$ cat src/rtl/xoodyak_cmd_seq.sv
// Command sequencer in front of xoodyak_build: queues host commands, holds each on the core
// inputs for HOLD_CYCLES, and buffers core outputs. Optional macro: XOOD_SEQ_STALL_EN.
module xoodyak_cmd_seq #(
    parameter int DEPTH       = 4,
    parameter int HOLD_CYCLES = 4
) (
    input  logic         eph1,
    input  logic         reset_n,
    input  logic         cmd_valid,
    output logic         cmd_ready,
    input  logic [4:0]   cmd_opmode,
    input  logic [351:0] cmd_data,
    output logic [4:0]   core_opmode,
    output logic [351:0] core_data,
    input  logic [191:0] core_textout,
    input  logic         core_textout_valid,
    output logic         rsp_valid,
    input  logic         rsp_ready,
    output logic [191:0] rsp_text,
    output logic         busy,
    output logic         overrun
);

    localparam int AW = (DEPTH > 1) ? $clog2(DEPTH) : 1;
    localparam int HW = (HOLD_CYCLES > 1) ? $clog2(HOLD_CYCLES) : 1;
    localparam logic [AW:0]   FULL_COUNT = (AW+1)'(DEPTH);
    localparam logic [HW-1:0] HOLD_LOAD  = HW'(HOLD_CYCLES - 1);

    localparam logic [0:0] S_IDLE  = 1'b0;
    localparam logic [0:0] S_ISSUE = 1'b1;

    logic [4:0]    fifo_op   [DEPTH];
    logic [351:0]  fifo_data [DEPTH];
    logic [AW-1:0] wr_ptr;
    logic [AW-1:0] rd_ptr;
    logic [AW:0]   count;
    logic [0:0]    state;
    logic [HW-1:0] hold_ctr;
    logic          push;
    logic          pop;
    logic          stall;
    logic          window_end;
    logic          drain;

    assign cmd_ready  = (count != FULL_COUNT);
    assign push       = cmd_valid & cmd_ready;
    assign drain      = rsp_valid & rsp_ready;
    assign busy       = (state == S_ISSUE) | (count != '0);
    assign window_end = (state == S_IDLE) | (hold_ctr == '0);
    assign pop        = window_end & (count != '0) & ~stall;

    // Holding back issue while the response buffer is full lets host back-pressure avoid overrun.
`ifdef XOOD_SEQ_STALL_EN
    assign stall = rsp_valid & ~rsp_ready;
`else
    assign stall = 1'b0;
`endif

    always_ff @(posedge eph1) begin
        if (push) begin
            fifo_op[wr_ptr]   <= cmd_opmode;
            fifo_data[wr_ptr] <= cmd_data;
        end
    end

    always_ff @(posedge eph1 or negedge reset_n) begin
        if (!reset_n) begin
            wr_ptr <= '0;
            rd_ptr <= '0;
            count  <= '0;
        end else begin
            if (push) wr_ptr <= wr_ptr + 1'b1;
            if (pop)  rd_ptr <= rd_ptr + 1'b1;
            if (push & ~pop)
                count <= count + 1'b1;
            else if (~push & pop)
                count <= count - 1'b1;
        end
    end

    // A pop always (re)starts a hold window, so back-to-back commands share no idle cycle.
    always_ff @(posedge eph1 or negedge reset_n) begin
        if (!reset_n) begin
            state       <= S_IDLE;
            hold_ctr    <= '0;
            core_opmode <= '0;
            core_data   <= '0;
        end else if (pop) begin
            state       <= S_ISSUE;
            hold_ctr    <= HOLD_LOAD;
            core_opmode <= fifo_op[rd_ptr];
            core_data   <= fifo_data[rd_ptr];
        end else if (state == S_ISSUE) begin
            if (hold_ctr != '0) begin
                hold_ctr <= hold_ctr - 1'b1;
            end else begin
                state       <= S_IDLE;
                core_opmode <= '0;
                core_data   <= '0;
            end
        end
    end

    always_ff @(posedge eph1 or negedge reset_n) begin
        if (!reset_n) begin
            rsp_valid <= 1'b0;
            rsp_text  <= '0;
            overrun   <= 1'b0;
        end else begin
            if (core_textout_valid & (~rsp_valid | drain)) begin
                rsp_valid <= 1'b1;
                rsp_text  <= core_textout;
            end else if (drain) begin
                rsp_valid <= 1'b0;
            end
            if (core_textout_valid & rsp_valid & ~drain)
                overrun <= 1'b1;
        end
    end

endmodule

$ cat config.mk
export PLATFORM = asap7
export DESIGN_NAME = xoodyak_cmd_seq
export DESIGN_NICKNAME = d
export VERILOG_FILES = /design/src/rtl/xoodyak_cmd_seq.sv
export SDC_FILE = /design/constraint.sdc
export NUM_CORES = 2
export LEC_CHECK = 0
export ABC_AREA = 1
export ABC_CLOCK_PERIOD_IN_PS = 1059
export BUFFER_PORTS_ARGS = -buffer_cell BUFx2_ASAP7_75t_R
export CAP_MARGIN = 20
export CORE_MARGIN = 1
export CORE_UTILIZATION = 35
export CORNER = WC
export DETAILED_ROUTE_END_ITERATION = 10
export PLACE_DENSITY = 0.53
export SLEW_MARGIN = 30
export SYNTH_ARGS = -nofsm -noshare
export SYNTH_HDL_FRONTEND = slang
export SYNTH_SLANG_ARGS = --single-unit
$ cat constraint.sdc
# times in ps, capacitances in fF
create_clock -name eph1 -period 1059 [get_ports eph1]
set_clock_uncertainty 5 [all_clocks]
set_input_delay 0 -clock eph1 [delete_from_list [all_inputs] [get_ports eph1]]
set_output_delay 0 -clock eph1 [all_outputs]
set_load 0.5 [all_outputs]
$ cat asap7_excerpts/config.mk
# Some lines of asap7/config.mk
# The design's config.mk overrides what is set with ?=.
export DONT_USE_CELLS          = *x1p*_ASAP7* *xp*_ASAP7*
export DONT_USE_CELLS          += SDF* ICG*
export PLACE_DENSITY ?= 0.60
export MIN_ROUTING_LAYER       ?= M2
export MIN_CLK_ROUTING_LAYER   ?= M4
export MAX_ROUTING_LAYER       ?= M7
$ cat asap7_excerpts/tech.lef
# Some lines of asap7/lef/asap7_tech_1x_201209.lef
LAYER M1
  TYPE ROUTING ;
  DIRECTION VERTICAL ;
  PITCH 0.036 ;
  WIDTH 0.018 ;
END M1
LAYER M2
  TYPE ROUTING ;
  DIRECTION HORIZONTAL ;
  WIDTH 0.018 ;
  PITCH 0.045 0.036 ;
END M2
LAYER M3
  TYPE ROUTING ;
  DIRECTION VERTICAL ;
  PITCH 0.036 ;
  WIDTH 0.018 ;
END M3
LAYER M4
  TYPE ROUTING ;
  DIRECTION HORIZONTAL ;
  PITCH 0.048 ;
  WIDTH 0.024 ;
END M4
LAYER M5
  TYPE ROUTING ;
  DIRECTION VERTICAL ;
  PITCH 0.048 ;
  WIDTH 0.024 ;
END M5
LAYER M6
  TYPE ROUTING ;
  DIRECTION HORIZONTAL ;
  PITCH 0.064 ;
  WIDTH 0.032 ;
END M6
LAYER M7
  TYPE ROUTING ;
  DIRECTION VERTICAL ;
  PITCH 0.064 ;
  WIDTH 0.032 ;
  TYPE ROUTING ;
  DIRECTION VERTICAL ;
END M7
# Some lines of asap7/lef/asap7sc7p5t_28_R_1x_220121a.lef
SITE asap7sc7p5t
  CLASS CORE ;
  SIZE 0.054 BY 0.270 ;
END asap7sc7p5t
$ cat asap7_excerpts/setRC.tcl
# Some lines of asap7/setRC.tcl
# kohm/um and fF/um, for estimates until the routed wires are extracted.
set_layer_rc -layer M2 -resistance 4.62311E-02 -capacitance 1.84542E-01
set_layer_rc -layer M3 -resistance 3.63251E-02 -capacitance 1.53955E-01
set_layer_rc -layer M4 -resistance 2.03083E-02 -capacitance 1.89434E-01
set_layer_rc -layer M5 -resistance 1.93005E-02 -capacitance 1.71593E-01
set_layer_rc -layer M6 -resistance 1.18619E-02 -capacitance 1.76146E-01
set_layer_rc -layer M7 -resistance 1.25311E-02 -capacitance 1.47030E-01
set_wire_rc -signal -resistance 3.23151E-02 -capacitance 1.73323E-01
set_wire_rc -clock -resistance 5.13971E-02 -capacitance 1.44549E-01
$ cat asap7_excerpts/cells.lib
/* An excerpt, not the whole library; the values are those that the flow read. It holds, for a
   selection of cell families, the type with the most total area after synthesis. It also covers
   part of the worst setup path after layout. Some of that path's arcs have their delay table, with
   only the index points near the path's slews and loads. Where several tables fit an arc's edges,
   the slowest sets its delay; tables that set no delay on this path are left out. Further tables
   are examples, with their first few index points only. All files have the units and conditions of
   the first. Other cells, attributes and tables are omitted. */
/* asap7/lib/NLDM/asap7sc7p5t_AO_RVT_SS_nldm_211120.lib.gz */
library (asap7sc7p5t_AO_RVT_SS_nldm_211120) {
  delay_model : table_lookup;
  capacitive_load_unit (1,ff);
  leakage_power_unit : "1pW";
  time_unit : "1ps";
  voltage_unit : "1V";
  nom_temperature : 100;
  nom_voltage : 0.63;
  operating_conditions (PVT_0P63V_100C) {
    process : 1;
    temperature : 100;
    voltage : 0.63;
  }
  lu_table_template (delay_template_7x7_x1) {
    variable_1 : input_net_transition;
    variable_2 : total_output_net_capacitance;
  }
  cell (AO21x2_ASAP7_75t_R) {
    area : 0.10206;
    leakage_power () {
      value : 2239.41;
    }
    pin (Y) {
      direction : output;
      function : "(A1 * A2) + (B)";
      timing () {
        related_pin : "B";
        timing_sense : positive_unate;
        timing_type : combinational;
        when : "(!A1 * A2)";
        cell_rise (delay_template_7x7_x1) {
          index_1 ("10, 20, 40");
          index_2 ("1.44, 2.88");
          values ( \
            "24.0494, 29.1886", \
            "27.6767, 32.8423", \
            "34.3185, 39.5038" \
          );
        }
      }
    }
    pin (A1) {
      direction : input;
      capacitance : 0.514953;
      rise_capacitance : 0.514953;
      fall_capacitance : 0.508024;
    }
    pin (A2) {
      direction : input;
      capacitance : 0.529686;
      rise_capacitance : 0.529686;
      fall_capacitance : 0.529582;
    }
    pin (B) {
      direction : input;
      capacitance : 0.530288;
      rise_capacitance : 0.526534;
      fall_capacitance : 0.530288;
    }
  }
}
/* asap7/lib/NLDM/asap7sc7p5t_INVBUF_RVT_SS_nldm_220122.lib.gz */
library (asap7sc7p5t_INVBUF_RVT_SS_nldm_211120) {
  lu_table_template (delay_template_7x7_x1) {
    variable_1 : input_net_transition;
    variable_2 : total_output_net_capacitance;
  }
  cell (BUFx2_ASAP7_75t_R) {
    area : 0.0729;
    leakage_power () {
      value : 1885.9;
    }
    pin (Y) {
      direction : output;
      function : "A";
      timing () {
        related_pin : "A";
        timing_sense : positive_unate;
        timing_type : combinational;
        cell_rise (delay_template_7x7_x1) {
          index_1 ("10, 20");
          index_2 ("1.44, 2.88, 5.76");
          values ( \
            "26.3042, 31.6256, 41.1868", \
            "29.897, 35.1704, 44.8399" \
          );
        }
      }
    }
    pin (A) {
      direction : input;
      capacitance : 0.5065;
      rise_capacitance : 0.5065;
      fall_capacitance : 0.506375;
    }
  }
}
/* asap7/lib/NLDM/asap7sc7p5t_OA_RVT_SS_nldm_211120.lib.gz */
library (asap7sc7p5t_OA_RVT_SS_nldm_211120) {
  lu_table_template (delay_template_7x7_x1) {
    variable_1 : input_net_transition;
    variable_2 : total_output_net_capacitance;
  }
  cell (OAI21x1_ASAP7_75t_R) {
    area : 0.11664;
    leakage_power () {
      value : 1909.21;
    }
    pin (Y) {
      direction : output;
      function : "(!A1 * !A2) + (!B)";
      timing () {
        related_pin : "A1";
        timing_sense : negative_unate;
        timing_type : combinational;
        cell_rise (delay_template_7x7_x1) {
          index_1 ("80, 160");
          index_2 ("5.76, 11.52, 23.04");
          values ( \
            "71.398, 107.616, 180.421", \
            "93.0214, 134.208, 206.731" \
          );
        }
      }
    }
    pin (A1) {
      direction : input;
      capacitance : 1.02824;
      rise_capacitance : 1.02824;
      fall_capacitance : 1.01848;
    }
    pin (A2) {
      direction : input;
      capacitance : 0.874367;
      rise_capacitance : 0.874367;
      fall_capacitance : 0.872499;
    }
    pin (B) {
      direction : input;
      capacitance : 1.16756;
      rise_capacitance : 1.16664;
      fall_capacitance : 1.16756;
    }
  }
}
/* asap7/lib/NLDM/asap7sc7p5t_SEQ_RVT_SS_nldm_220123.lib */
library (asap7sc7p5t_SEQ_RVT_SS_nldm_220123) {
  lu_table_template (delay_template_7x7) {
    variable_1 : input_net_transition;
    variable_2 : total_output_net_capacitance;
  }
  power_lut_template (passive_power_template_7x1) {
    variable_1 : input_transition_time;
  }
  cell (DFFASRHQNx1_ASAP7_75t_R) {
    area : 0.37908;
    pin (QN) {
      direction : output;
      function : "IQN";
      timing () {
        related_pin : "CLK";
        timing_sense : non_unate;
        timing_type : rising_edge;
        cell_fall (delay_template_7x7) {
          index_1 ("20, 40");
          index_2 ("1.44, 2.88, 5.76, 11.52");
          values ( \
            "95.2297, 109.433, 129.978, 162.66", \
            "102.134, 116.347, 136.878, 169.595" \
          );
        }
      }
    }
    pin (CLK) {
      direction : input;
      capacitance : 0.433982;
      rise_capacitance : 0.433982;
      fall_capacitance : 0.433396;
    }
    pin (D) {
      direction : input;
      capacitance : 0.527811;
      rise_capacitance : 0.527811;
      fall_capacitance : 0.521693;
    }
    pin (RESETN) {
      direction : input;
      capacitance : 0.704025;
      rise_capacitance : 0.704025;
      fall_capacitance : 0.701066;
    }
    pin (SETN) {
      direction : input;
      capacitance : 1.02641;
      rise_capacitance : 1.02641;
      fall_capacitance : 1.0259;
    }
    ff (IQN,IQNN) {
      clear : "!SETN";
      clocked_on : "CLK";
      next_state : "!D";
      preset : "!RESETN";
    }
  }
  cell (DFFHQNx1_ASAP7_75t_R) {
    area : 0.2916;
    leakage_power () {
      value : 3148.24;
    }
    pin (QN) {
      direction : output;
      function : "IQN";
    }
    pin (CLK) {
      direction : input;
      capacitance : 0.446638;
      rise_capacitance : 0.446567;
      fall_capacitance : 0.446638;
      internal_power () {
        when : "(!D * !QN)";
        fall_power (passive_power_template_7x1) {
          index_1 ("5, 10");
          values ( \
            "0.451302, 0.449199" \
          );
        }
      }
    }
    pin (D) {
      direction : input;
      capacitance : 0.524726;
      rise_capacitance : 0.524726;
      fall_capacitance : 0.518657;
    }
    ff (IQN,IQNN) {
      clocked_on : "CLK";
      next_state : "!D";
    }
  }
}
/* asap7/lib/NLDM/asap7sc7p5t_SIMPLE_RVT_SS_nldm_211120.lib.gz */
library (asap7sc7p5t_SIMPLE_RVT_SS_nldm_211120) {
  lu_table_template (delay_template_7x7_x1) {
    variable_1 : input_net_transition;
    variable_2 : total_output_net_capacitance;
  }
  power_lut_template (power_template_7x7_x1) {
    variable_1 : input_transition_time;
    variable_2 : total_output_net_capacitance;
  }
  cell (NOR2x1_ASAP7_75t_R) {
    area : 0.08748;
    leakage_power () {
      value : 1352.53;
    }
    pin (Y) {
      direction : output;
      function : "(!A * !B)";
      timing () {
        related_pin : "B";
        timing_sense : negative_unate;
        timing_type : combinational;
        cell_rise (delay_template_7x7_x1) {
          index_1 ("20, 40, 80");
          index_2 ("0.72, 1.44, 2.88");
          values ( \
            "16.5138, 21.2471, 30.6211", \
            "20.4932, 26.8619, 36.9603", \
            "25.4163, 33.7926, 47.462" \
          );
        }
      }
      internal_power () {
        related_pin : "B";
        rise_power (power_template_7x7_x1) {
          index_1 ("5, 10");
          index_2 ("0.72, 1.44, 2.88");
          values ( \
            "0.179063, 0.181669, 0.1831", \
            "0.174262, 0.177388, 0.180003" \
          );
        }
      }
    }
    pin (A) {
      direction : input;
      capacitance : 0.940205;
      rise_capacitance : 0.913092;
      fall_capacitance : 0.940205;
    }
    pin (B) {
      direction : input;
      capacitance : 0.955654;
      rise_capacitance : 0.955654;
      fall_capacitance : 0.953931;
    }
  }
  cell (NOR2x2_ASAP7_75t_R) {
    area : 0.1458;
    pin (Y) {
      direction : output;
      function : "(!A * !B)";
      timing () {
        related_pin : "B";
        timing_sense : negative_unate;
        timing_type : combinational;
        cell_fall (delay_template_7x7_x1) {
          index_1 ("40, 80, 160");
          index_2 ("11.52, 23.04");
          values ( \
            "48.1849, 76.2921", \
            "63.4651, 91.5749", \
            "87.7314, 122.444" \
          );
        }
      }
    }
    pin (A) {
      direction : input;
      capacitance : 1.81013;
      rise_capacitance : 1.75854;
      fall_capacitance : 1.81013;
    }
    pin (B) {
      direction : input;
      capacitance : 1.92722;
      rise_capacitance : 1.92722;
      fall_capacitance : 1.9247;
    }
  }
}
=== Use of the excerpt's cells after synthesis ===
{| class="wikitable"
|+ Instances and area
! cell type !! number !! area (um^2)
|-
| DFFHQNx1 || 1428 || 416.405
|-
| DFFASRHQNx1 || 561 || 212.664
|-
| NOR2x1 || 1513 || 132.357
|-
| AO21x2 || 1200 || 122.472
|-
| OAI21x1 || 664 || 77.449
|-
| BUFx2 || 418 || 30.472
|-
| NOR2x2 || 4 || 0.583
|-
| types not in the excerpt (21) || 2947 || 268.082
|-
| all cells || 8735 || 1260.485
|}

=== Worst setup path after layout, arc by arc ===
With extracted wires. A load is pins plus wire; the timer also models wire resistance, so a delay can differ from the table's value at that load.

* Path kind: register to register
* Clock arrival at the launching flip-flop: 168.5 ps

{| class="wikitable"
|+ Arc by arc
! cell type !! pins !! edge in and out !! input wire delay (ps) !! slew at the input (ps) !! output load (fF) !! cell delay (ps)
|-
| DFFASRHQNx1 || CLK to QN || rise to fall || 0.0 || 22.7 || 5.66 || 129.9
|-
| OAI21x1 || A1 to Y || fall to rise || 0.4 || 87.8 || 9.05 || 93.5
|-
| NOR2x2 || B to Y || rise to fall || 2.0 || 150.7 || 18.77 || 99.6
|-
| BUFx5 || A to Y || fall to fall || 7.0 || 140.7 || 17.56 || 89.5
|-
| BUFx6f || A to Y || fall to fall || 8.1 || 59.5 || 3.99 || 41.8
|-
| BUFx16f || A to Y || fall to fall || 0.6 || 16.2 || 31.14 || 34.6
|-
| BUFx16f || A to Y || fall to fall || 11.0 || 50.2 || 33.53 || 47.5
|-
| NOR2x1 || B to Y || fall to rise || 18.0 || 67.3 || 0.66 || 23.2
|-
| AO21x2 || B to Y || rise to rise || 0.1 || 30.0 || 0.70 || 28.4
|-
| BUFx2 || A to Y || rise to rise || 0.1 || 15.6 || 0.69 || 25.5
|}

* Arrival time: 829.5 ps
* Required time: 1201.6 ps
* Setup slack: 372.2 ps

==> results.md <==
- The post-DP HPWL is 23800 µm.
- Derived from the worst setup path, the maximum achievable clock frequency is 1.46 GHz.
- In this run the worst hold path is classified as input port to register.
- The die is 62.0 µm wide.
- In this run the standard cell core region covers 3580 µm².
- The sort of element at the start of the critical path is a register.
- Across all layers, the routed design uses 105000 vias.
- The detail route stage leaves a number of antenna-violating nets equal to 0.
- The total negative slack is 0 ps.
- The transition time of the tightest slew-check pin is 234 ps.
- The root buffer cell is BUFx16f_ASAP7_75t_R.
- The number of buffers added by the clock tree synthesis step is around 120.
- The critical path is of the register to register type.
- The placer congestion estimate is roughly 0.64.
- The number of slew-limit violations in the final report is 0.
- The worst slew margin relative to its limit is 26.9%.
- 1107 I/O pins were placed.
- After synthesis, flip-flops and latches occupy 49.9% of the total area.
- The number of antenna diodes in the final layout is 0.
- The H-tree generated during clock tree synthesis spans 3 levels.
- After clock tree synthesis, the clock-pin slew on the worst setup and hold paths is 25 ps.
- The data arrival time of the worst path is a little over 800 ps.
- The total number of placement rows is 221.
- The clock insertion delay at the later pin of the skew report is 178 ps.
- Hold timing on the final database bottoms out at a slack of 10.4 ps.
- The clock sink count is approximately 2000.
- Summing the areas of all compound-gate instances in the mapped netlist gives slightly above 30% of the synthesized area.
- The pin count of the biggest net entering global routing is 78.
- The filler cell count in the final layout is 16800.
- The synthesized area is 1260 µm².
- After detailed routing, the average wire length per cell comes to 2.54 µm.
- The endpoint type of the worst setup path is a register.
- Setup repair after global routing left no endpoint under its margin.
- The area growth from synthesis to layout is 37.3%.
- The effective utilization at floorplan is 35.2%.
- In this run the worst path has a maximum fanout of 36.
- The tool flagged a number of max-cap violations equal to 0.
- The maximum buffer depth of the clock tree is 4.
- The worst setup slack after layout is 372 ps.
- The synthesized netlist cell count is slightly below 9000.
- The average size of a mapped cell is 0.144 µm².
- The startpoint identified for the worst register-to-register timing path is count[2].
- The number of I/O port buffers is approximately 1100.
- The final critical path takes up 64.9% of the cycle.
- After Yosys synthesis, full adders, half adders and majority gates account for 0.0162% of the synthesized area.
- The die outline height is 62.0 µm.
- The library cell used most frequently in the layout, excluding fill and tap cells, is BUFx2_ASAP7_75t_R.
- For the worst setup path, the data required time is ~1200 ps.
- After detailed routing, the number of vias per cell comes to 6.95.
- The launching element of the worst setup path is count[2].
- The flip-flop and latch count after synthesis is approximately 2000.
- The number of setup buffers added after CTS is 0.
- The setup slack at placement is 375 ps.
- In the final layout, the multi-input gates occupy between 500 and 600 µm².
- For the finished layout, the period the worst path requires is 687 ps.
- The synthesized netlist devotes 12.8% of its cell area to simple gates.
- The run finished with clean final reports.
- IR analysis of the VDD net gives a maximum drop of 0.00274 V.
- The detailed router's first-iteration violation count is 1892.
- The sequential cell area is 629 µm².
- The clock tree from TritonCTS is done.
- For this run, the total global-route usage over all layers was measured as 10.7%.
- The synthesized-area fraction occupied by xor and xnor cells is 0.0636%.
- The cell count of the worst reg-to-reg path is 9.
- The combinational family with the most area after synthesis is compound AO/OA/AOI/OAI gates.
- The count of warnings emitted by yosys is 1.
- In the final design database the tool counted 14800 nets.
- The post-route netlist has 50.6% of its cells at a drive strength greater than 1.
- The final number of hold-violating endpoints came to 0.
- The total wire length is 38200 µm.
- The number of hold buffers added after cts is between 2000 and 2500.
- The first-pass iteration count of the detailed router is 6.
- The die footprint is around 3800 µm².
- The wire length of the first global-routing pass is just over 50000 µm.
- Setup violations remaining at the end of the flow were counted as 0.
- For this design the static power due to leakage is between 15000 and 20000 nW.
- The cell depth of the worst min-delay path is 7.
- In the routed design, unresolved DRC markers number 0.
- The start point of the worst min-delay path is cmd_data[166].
- The count of unique library cells instantiated by Yosys is 28.
- The library cells used most frequently in the layout, excluding fill and tap cells, are BUFx2_ASAP7_75t_R, NOR2x1_ASAP7_75t_R, DFFHQNx1_ASAP7_75t_R, AO21x2_ASAP7_75t_R, AO21x1_ASAP7_75t_R.
- The number of global-route vias before repair is 86500.
- The aggregate global routing overflow is 0.
- The power density normalized to cell area is just under 6000 nW/µm².
## per-layer routing
layer / wire [µm] / vias to the layer above / GRT usage [%]
M6: 9 / 16 / 0.00159
M4: 4150 / 998 / 3.09
M5: 1750 / 26 / 2.67
M1: - / 39300 / -
M2: 14000 / 57300 / 24.7
M3: 18200 / 6912 / 21.7
M7: 76 / - / 0.314
## where the power goes
group | switching [mW] | internal, mW | leakage [nW]
combinational | 2.31 | 2.44 | 12400
sequential | 0.605 | 3.21 | 5670
clock | 0.644 | 1.04 | 1420
## flip-flops by register name (all words and copies together) (netlist names), 2 cells and up
name	cells
fifo_op	20
hold_ctr	2
count	3
fifo_data	1408
rsp_text	192
core_data	352
rd_ptr	2
core_opmode	5
wr_ptr	2
## final cells by class
| cell class | instances | share of cell area [%] |
|---|---|---|
| tie cells | 561 | 1.42 |
| multi-input cells | 5510 | 31.4 |
| repair buffers | 5534 | 24.5 |
| well taps | 665 | 1.12 |
| inverters | 566 | 1.44 |
| clock buffers | 183 | 3.58 |
| flip-flops and latches | 1989 | 36.3 |
| clock inverters | 33 | 0.209 |
## cell families after synthesis
family | count (synthesis)
DFF | 1989
buffers and inverters | 1235
adders and majority gates | 1
AOI/OAI and AO/OA | 3668
other | 1
and+or+nand+nor | 1836
xor gates and xnor gates | 5
## critical path: stages (launching register included)
cell,delay [ps]
DFFASRHQNx1_ASAP7_75t_R,130
OAI21x1_ASAP7_75t_R,94
NOR2x2_ASAP7_75t_R,100
BUFx5_ASAP7_75t_R,90
BUFx6f_ASAP7_75t_R,42
BUFx16f_ASAP7_75t_R,35
BUFx16f_ASAP7_75t_R,47
NOR2x1_ASAP7_75t_R,23
AO21x2_ASAP7_75t_R,28
BUFx2_ASAP7_75t_R,26
## cell usage after synthesis (all sizes together)
| library cell | number | area, µm² |
|---|---|---|
| DFFASRHQN | 561 | 213 |
| NOR3 | 1 | 0.160 |
| FA | 1 | 0.204 |
| DFFHQN | 1428 | 416 |
| OA21 | 248 | 25.3 |
| NAND3 | 1 | 0.160 |
| TIEHI | 1 | 0.0437 |
| NAND2 | 261 | 23.0 |
| XOR2 | 4 | 0.642 |
| BUF | 669 | 63.6 |
| AO21 | 2090 | 200 |
| XNOR2 | 1 | 0.160 |
| OR2 | 55 | 4.81 |
| AOI21 | 666 | 77.7 |
| INV | 566 | 24.8 |
| OAI21 | 664 | 77.4 |
| AND2 | 1 | 0.0875 |
| NOR2 | 1517 | 133 |
## through the flow
stage | cells | utilization, % | power, mW | cell area [µm²]
finish | 15000 | 48.4 | 10.3 | 1730
CTS | 13000 | 44.0 | 10.0 | 1570
global placement | 10600 | 37.5 | 7.95 | 1340
global route | 15000 | 48.4 | 10.6 | 1730
floorplan | 9295 | - | 7.33 | 1280
detailed placement | 10600 | 37.7 | 8.03 | 1350
## worst paths after layout
kind                                           to  slack [ps]
worst min register to register      core_data[93]          77
max in group asynchronous          core_data[173]         731
min in group asynchronous           rsp_text[138]          36
worst max-delay path             fifo_data[1][60]         372
worst max register to register   fifo_data[1][60]         372
worst min-delay path            fifo_data[1][166]          10
Power figures use the tool's default switching activity.
